[config.mk]
export PLATFORM = ihp-sg13g2
export DESIGN_NAME = binary_mask_render
export DESIGN_NICKNAME = d
export VERILOG_FILES = /design/src/rtl/binary_mask_render.sv
export SDC_FILE = /design/constraint.sdc
export NUM_CORES = 1
export LEC_CHECK = 0
export BUFFER_PORTS_ARGS = -buffer_cell sg13g2_buf_2
export CORE_UTILIZATION = 43
export DETAILED_ROUTE_END_ITERATION = 12
export HOLD_SLACK_MARGIN = 0.03
export PLACE_DENSITY = 0.62
export SLEW_MARGIN = 15
export SYNTH_ARGS = -nofsm -noshare
export SYNTH_HDL_FRONTEND = slang
export SYNTH_SLANG_ARGS = --single-unit
[constraint.sdc]
create_clock -name iCLK -period 1.5 [get_ports iCLK]
set_input_delay 0.15 -clock iCLK [delete_from_list [all_inputs] [get_ports iCLK]]
set_output_delay 0.15 -clock iCLK [all_outputs]
set_load 0.05 [all_outputs]
[src/rtl/binary_mask_render.sv]
// binary_mask_render: renders the 1-bit skin mask as 12-bit RGB through a two-stage pipeline
// and measures per-frame foreground count and bounding box. MASK_OVERLAY_BOX_EN draws the latched box edges in red.
module binary_mask_render #(
    parameter int          H_ACTIVE = 640,
    parameter int          V_ACTIVE = 480,
    parameter logic [11:0] FG_LEVEL = 12'hFFF,
    parameter logic [11:0] BG_LEVEL = 12'h000
) (
    input  logic        iCLK,
    input  logic        iRST_N,
    input  logic        iBinary,
    input  logic        iDVAL,
    input  logic        iFrame_Start,
    output logic [11:0] oRed,
    output logic [11:0] oGreen,
    output logic [11:0] oBlue,
    output logic        oDVAL,
    output logic [18:0] oCount,
    output logic [9:0]  oMinX,
    output logic [9:0]  oMaxX,
    output logic [9:0]  oMinY,
    output logic [9:0]  oMaxY,
    output logic        oBoxValid,
    output logic        oStatValid
);

    localparam logic [9:0] X_LAST = 10'(H_ACTIVE - 1);
    localparam logic [9:0] Y_LAST = 10'(V_ACTIVE - 1);

    typedef enum logic [1:0] {
        IDLE   = 2'd0,
        ACTIVE = 2'd1,
        DONE   = 2'd2
    } state_t;

    function automatic logic [9:0] minU10(input logic [9:0] a, input logic [9:0] b);
        return (a < b) ? a : b;
    endfunction

    function automatic logic [9:0] maxU10(input logic [9:0] a, input logic [9:0] b);
        return (a > b) ? a : b;
    endfunction

    state_t      state_r, stateNext_s;
    logic [9:0]  xCnt_r, yCnt_r, xNext_s, yNext_s;
    logic [18:0] accCount_r, accCountNext_s, baseCount_s;
    logic [9:0]  accMinX_r, accMaxX_r, accMinY_r, accMaxY_r;
    logic [9:0]  accMinXNext_s, accMaxXNext_s, accMinYNext_s, accMaxYNext_s;
    logic [9:0]  baseMinX_s, baseMaxX_s, baseMinY_s, baseMaxY_s;
    logic [9:0]  curX_s, curY_s;
    logic        startNow_s, inFrame_s, beatCounted_s, lastBeat_s;
    logic        s1Valid_r, s1Pix_r;
    logic        onBox_s;
    logic [11:0] redNext_s, greenNext_s, blueNext_s;

    // Frame tracking: coordinate of the current beat, accumulator update and next FSM state.
    always_comb begin
        startNow_s    = iFrame_Start && (state_r != DONE);
        inFrame_s     = startNow_s || (state_r == ACTIVE);
        beatCounted_s = inFrame_s && iDVAL;

        // A start (outside DONE) makes this cycle's beat pixel (0,0) of a fresh frame.
        if (startNow_s) begin
            curX_s      = 10'd0;
            curY_s      = 10'd0;
            baseCount_s = 19'd0;
            baseMinX_s  = 10'h3FF;
            baseMaxX_s  = 10'd0;
            baseMinY_s  = 10'h3FF;
            baseMaxY_s  = 10'd0;
        end else begin
            curX_s      = xCnt_r;
            curY_s      = yCnt_r;
            baseCount_s = accCount_r;
            baseMinX_s  = accMinX_r;
            baseMaxX_s  = accMaxX_r;
            baseMinY_s  = accMinY_r;
            baseMaxY_s  = accMaxY_r;
        end

        lastBeat_s = beatCounted_s && (curX_s == X_LAST) && (curY_s == Y_LAST);

        if (beatCounted_s && iBinary) begin
            accCountNext_s = baseCount_s + 19'd1;
            accMinXNext_s  = minU10(baseMinX_s, curX_s);
            accMaxXNext_s  = maxU10(baseMaxX_s, curX_s);
            accMinYNext_s  = minU10(baseMinY_s, curY_s);
            accMaxYNext_s  = maxU10(baseMaxY_s, curY_s);
        end else begin
            accCountNext_s = baseCount_s;
            accMinXNext_s  = baseMinX_s;
            accMaxXNext_s  = baseMaxX_s;
            accMinYNext_s  = baseMinY_s;
            accMaxYNext_s  = baseMaxY_s;
        end

        if (beatCounted_s && (curX_s == X_LAST)) begin
            xNext_s = 10'd0;
            yNext_s = curY_s + 10'd1;
        end else if (beatCounted_s) begin
            xNext_s = curX_s + 10'd1;
            yNext_s = curY_s;
        end else begin
            xNext_s = curX_s;
            yNext_s = curY_s;
        end

        stateNext_s = IDLE;
        case (state_r)
            IDLE: begin
                if (lastBeat_s) begin
                    stateNext_s = DONE;
                end else if (startNow_s) begin
                    stateNext_s = ACTIVE;
                end else begin
                    stateNext_s = IDLE;
                end
            end
            ACTIVE: begin
                if (lastBeat_s) begin
                    stateNext_s = DONE;
                end else begin
                    stateNext_s = ACTIVE;
                end
            end
            DONE: begin
                if (iFrame_Start) begin
                    stateNext_s = ACTIVE;
                end else begin
                    stateNext_s = IDLE;
                end
            end
            default: stateNext_s = IDLE;
        endcase
    end

    // FSM state, coordinate counters and accumulators; DONE leaves everything clear for the next frame.
    always_ff @(posedge iCLK or negedge iRST_N) begin
        if (!iRST_N) begin
            state_r    <= IDLE;
            xCnt_r     <= 10'd0;
            yCnt_r     <= 10'd0;
            accCount_r <= 19'd0;
            accMinX_r  <= 10'h3FF;
            accMaxX_r  <= 10'd0;
            accMinY_r  <= 10'h3FF;
            accMaxY_r  <= 10'd0;
        end else if (state_r == DONE) begin
            state_r    <= stateNext_s;
            xCnt_r     <= 10'd0;
            yCnt_r     <= 10'd0;
            accCount_r <= 19'd0;
            accMinX_r  <= 10'h3FF;
            accMaxX_r  <= 10'd0;
            accMinY_r  <= 10'h3FF;
            accMaxY_r  <= 10'd0;
        end else begin
            state_r    <= stateNext_s;
            xCnt_r     <= xNext_s;
            yCnt_r     <= yNext_s;
            accCount_r <= accCountNext_s;
            accMinX_r  <= accMinXNext_s;
            accMaxX_r  <= accMaxXNext_s;
            accMinY_r  <= accMinYNext_s;
            accMaxY_r  <= accMaxYNext_s;
        end
    end

    // Statistics latch: loaded at the last-pixel edge so the pulse cycle already shows the new values.
    always_ff @(posedge iCLK or negedge iRST_N) begin
        if (!iRST_N) begin
            oCount     <= 19'd0;
            oMinX      <= 10'd0;
            oMaxX      <= 10'd0;
            oMinY      <= 10'd0;
            oMaxY      <= 10'd0;
            oBoxValid  <= 1'b0;
            oStatValid <= 1'b0;
        end else begin
            oStatValid <= lastBeat_s;
            if (lastBeat_s && (accCountNext_s != 19'd0)) begin
                oCount    <= accCountNext_s;
                oMinX     <= accMinXNext_s;
                oMaxX     <= accMaxXNext_s;
                oMinY     <= accMinYNext_s;
                oMaxY     <= accMaxYNext_s;
                oBoxValid <= 1'b1;
            end else if (lastBeat_s) begin
                oCount    <= 19'd0;
                oMinX     <= 10'd0;
                oMaxX     <= 10'd0;
                oMinY     <= 10'd0;
                oMaxY     <= 10'd0;
                oBoxValid <= 1'b0;
            end else begin
                oCount    <= oCount;
                oMinX     <= oMinX;
                oMaxX     <= oMaxX;
                oMinY     <= oMinY;
                oMaxY     <= oMaxY;
                oBoxValid <= oBoxValid;
            end
        end
    end

    // Stage 1: register the pixel and its valid flag.
    always_ff @(posedge iCLK or negedge iRST_N) begin
        if (!iRST_N) begin
            s1Valid_r <= 1'b0;
            s1Pix_r   <= 1'b0;
        end else begin
            s1Valid_r <= iDVAL;
            s1Pix_r   <= iBinary;
        end
    end

`ifdef MASK_OVERLAY_BOX_EN
    logic [9:0] s1X_r, s1Y_r;

    // Stage 1 coordinate; beats outside a frame carry (0,0).
    always_ff @(posedge iCLK or negedge iRST_N) begin
        if (!iRST_N) begin
            s1X_r <= 10'd0;
            s1Y_r <= 10'd0;
        end else if (beatCounted_s) begin
            s1X_r <= curX_s;
            s1Y_r <= curY_s;
        end else begin
            s1X_r <= 10'd0;
            s1Y_r <= 10'd0;
        end
    end

    // Box-edge hit test against the currently latched statistics.
    always_comb begin
        onBox_s = oBoxValid &&
                  ((((s1X_r == oMinX) || (s1X_r == oMaxX)) && (s1Y_r >= oMinY) && (s1Y_r <= oMaxY)) ||
                   (((s1Y_r == oMinY) || (s1Y_r == oMaxY)) && (s1X_r >= oMinX) && (s1X_r <= oMaxX)));
    end
`else
    assign onBox_s = 1'b0;
`endif

    // Colour selection for stage 2.
    always_comb begin
        if (onBox_s) begin
            redNext_s   = 12'hFFF;
            greenNext_s = 12'h000;
            blueNext_s  = 12'h000;
        end else if (s1Pix_r) begin
            redNext_s   = FG_LEVEL;
            greenNext_s = FG_LEVEL;
            blueNext_s  = FG_LEVEL;
        end else begin
            redNext_s   = BG_LEVEL;
            greenNext_s = BG_LEVEL;
            blueNext_s  = BG_LEVEL;
        end
    end

    // Stage 2: registered colour and valid.
    always_ff @(posedge iCLK or negedge iRST_N) begin
        if (!iRST_N) begin
            oRed   <= 12'h000;
            oGreen <= 12'h000;
            oBlue  <= 12'h000;
            oDVAL  <= 1'b0;
        end else begin
            oRed   <= redNext_s;
            oGreen <= greenNext_s;
            oBlue  <= blueNext_s;
            oDVAL  <= s1Valid_r;
        end
    end

endmodule

==> reports/metrics.csv <==
metric;value;unit
status;finished, violations left;
failing checks;fanout limit, setup timing;
pins over their fanout limit;1;
worst path cell trace;and4_1 -> and4_1 -> and4_1 -> or2_1 -> nand4_1 -> nor3_2 -> buf_8 -> buf_2 -> o21ai_1;
worst hold start;iDVAL;
relative slew slack;0.884;
worst reg-to-reg path cell count;9;
PortBufs;102;
clock slew at reported path FFs;30;ps
top cell type's share of synthesized area;0.474;
CP Max Fanout;7;
drt pass-1 iters;5;
Setup Viol. Count Final;46;
Lkg Pwr;1060;nW
period utilization;1.06;
core area;0.0345;sq mm
gp weighted congestion;0.482;
Fin. Hold Viols;0;
Distinct cells, synth;30;
worst hold path class;input pin to register;
Final Max Slew Viols;0;
area of the mapped netlist;0.0150;sq mm
die area;0.0492;sq mm
synthesized instance count;992;
first-pass GRT wire length;50900;microns
worst slack at placement;-193;ps
synth warn;1;
Global Route Usage Sum;0.0881;
antenna violations before repair;0;
nets@finish;1318;
Clock Tree Buf Depth;3;
I/O pin count;103;
cell area after layout;0.0198;sq mm
most used cell, CP;and4_1;
Worst Hold Margin;96.4;ps
placed inst area;0.0171;sq mm
vias;7807;
Worst Path Arrival;1840;ps
crit path launch type;register;
Detail Route Antenna Nets;0;
Metal4 Track Usage GR;0;
Metal4 wire length;882;microns
largest area contributor in the netlist;dfrbpq_1;
Final WS setup;-93.8;ps
RSZ-0062 raised after global routing;yes;
maximum VDD drop;18.2;mV
pwr/cell area;547;mW/mm^2
post-DR vias/cell;5.89;
Metal3 WL;15000;microns
ys flop type;dfrbpq_1;
Layout Skew;6.19;ps
Hold Path Depth;4;
Hold Path End;xCnt_r[0];
htree depth;5;
Reg2Reg Setup Slack;-90;ps
final core utilization;0.573;
largest net degree at the start of global routing;17;
global routing's busiest layer;Metal2;
most common cell after layout, fill and taps aside;buf_1;
DRC viols;0;
Final HPWL DP;25800;microns
r2r endpoint;oMaxX[9];
Iter 0 DRT Violations;406;
slowest CP cell;dfrbpq_2;
Clk Latency, worst-skew pair;370;ps
Initial Util;0.435;
syn nets;997;
RR Startpoint;accCount_r[0];
DR WL/cell;25.2;microns
vias in the first global route;7875;
commonest non-fill, non-tap cells in the layout;buf_1 (199), buf_2 (150), dfrbpq_1 (139);
Filler cells;1882;
Metal2 Use GR;0.215;
row count;49;
Root Driver;buf_8;
share of cells above drive strength 1;0.225;
Max Freq;627;MHz
Tmin final;1590;ps
WL Metal2;17500;microns
synth top area cells;dfrbpq_1 (47%), o21ai_1 (6.1%), nand2_1 (5.0%);
Slew @ Worst Pin;292;ps
Max Cap Viol;0;
Worst EP required;1750;ps
Metal3 usage;0.144;
Inserted Clock Buffers;49;
Synth-to-Final Area Change;31.9;%
final wirelength;33400;microns
#FFs+latches synth;145;
grt total ovfl;0;
Avg Cell Area, Syn;15.1;sq um
tap cells;0;
CP peak stage delay;200;ps
sequential share of the synthesized area;0.474;
Die W;222;microns
Num Clock Sinks;145;
Die Height;222;microns
antenna fix cells;0;
Setup CP Type;register to register;
CTS tree;done;
Setup crit end kind;register;
[cell type report]
class / count / area, sq um / share of cell area
clock buffer: 49 / 1500 / 0.0760
clock inverter: 15 / 81.6 / 0.00413
inverter: 54 / 296 / 0.0150
multi-input combinational: 661 / 6630 / 0.335
sequential: 145 / 7110 / 0.360
timing repair buffer: 402 / 4160 / 0.210
[synthesized netlist by cell type (all sizes together), types with 8 or more instances]
cell type / number
a221oi: 37
nand3: 42
dfrbpq: 145
a21oi: 47
a22oi: 16
and4: 10
or2: 19
nand2: 103
buf: 132
a21o: 30
and3: 13
nor3: 28
nor4: 9
nand2b: 17
nor2: 78
nand4: 27
or3: 8
nor2b: 25
and2: 15
xnor2: 24
inv: 54
o21ai: 100
[power breakdown]
part           internal [mW]  total (mW)  switching, mW
clock                   3.19        4.58           1.39
sequential              5.33        5.41         0.0786
combinational          0.358       0.825          0.466
[cell families (layout without fill, tap and decap cells)]
logic type / Yosys count / in the layout / share of synthesized area
multiplexers: 3 / 3 / 0.00363
AND/OR/NAND/NOR: 397 / 397 / 0.234
flip-flops: 145 / 145 / 0.474
buffers and inverters: 186 / 520 / 0.0971
XOR/XNOR: 31 / 31 / 0.0300
AO/OA/AOI/OAI: 230 / 230 / 0.162
[routing by layer]
layer,part of all wire,vias up
Metal4,0.026,2
Metal2,0.52,3485
Metal3,0.45,171
Metal1,-,4149
Metal5,0.00015,-
[sequential cells by signal (all words and copies together), names as in the netlist]
| register | count |
|---|---|
| oMinX | 10 |
| oCount | 19 |
| yCnt_r | 10 |
| accMinX_r | 10 |
| s1Valid_r | 1 |
| oBlue | 1 |
| accMaxY_r | 10 |
| accMinY_r | 10 |
| oStatValid | 1 |
| oMinY | 10 |
| accCount_r | 19 |
| oDVAL | 1 |
| s1Pix_r | 1 |
| xCnt_r | 10 |
| oMaxY | 10 |
| oMaxX | 10 |
| state_r | 1 |
| accMaxX_r | 10 |
| oBoxValid | 1 |
[how the worst max path moves through the flow]
stage,start,end,cells past startpoint,slack [ps]
floorplan,oStatValid,oMaxX[0],11,-120
global placement,state_r[0],accMaxY_r[3],10,-150
detailed placement,state_r[0],accMaxY_r[3],10,-190
CTS,accCount_r[0],oMaxY[7],9,-90
global route,oStatValid,oMaxY[5],10,-190
finish,accCount_r[0],oMaxX[9],9,-90
[worst max-delay path: cells and delay by family, from the launching register on]
kind                   cells  cell delay [ps]
AO/OA/AOI/OAI              1               60
buffers and inverters      2              230
AND/OR/NAND/NOR            6              970
flip-flops                 1              200
[stage by stage]
step / cells / setup TNS [ps] / total power [mW]
floorplan: 992 / -4550 / 5.88
global placement: 1231 / -7640 / 6.16
detailed placement: 1232 / -10580 / 6.17
CTS: 1309 / -2830 / 10.8
global route: 1326 / -10230 / 11.1
finish: 1326 / -2980 / 10.8
[repair_timing]
| action | 4_1_cts | 5_1_grt |
|---|---|---|
| hold buffers | 3 | 0 |
| hold endpoints to repair | 5 | 0 |
| pin swaps | 48 | 65 |
| setup endpoints to repair | 103 | 110 |
| gates resized for setup | 43 | 71 |
| setup buffers | 11 | 18 |
| cloned | 0 | 0 |
Note: power is estimated with default switching activity, not from simulation.
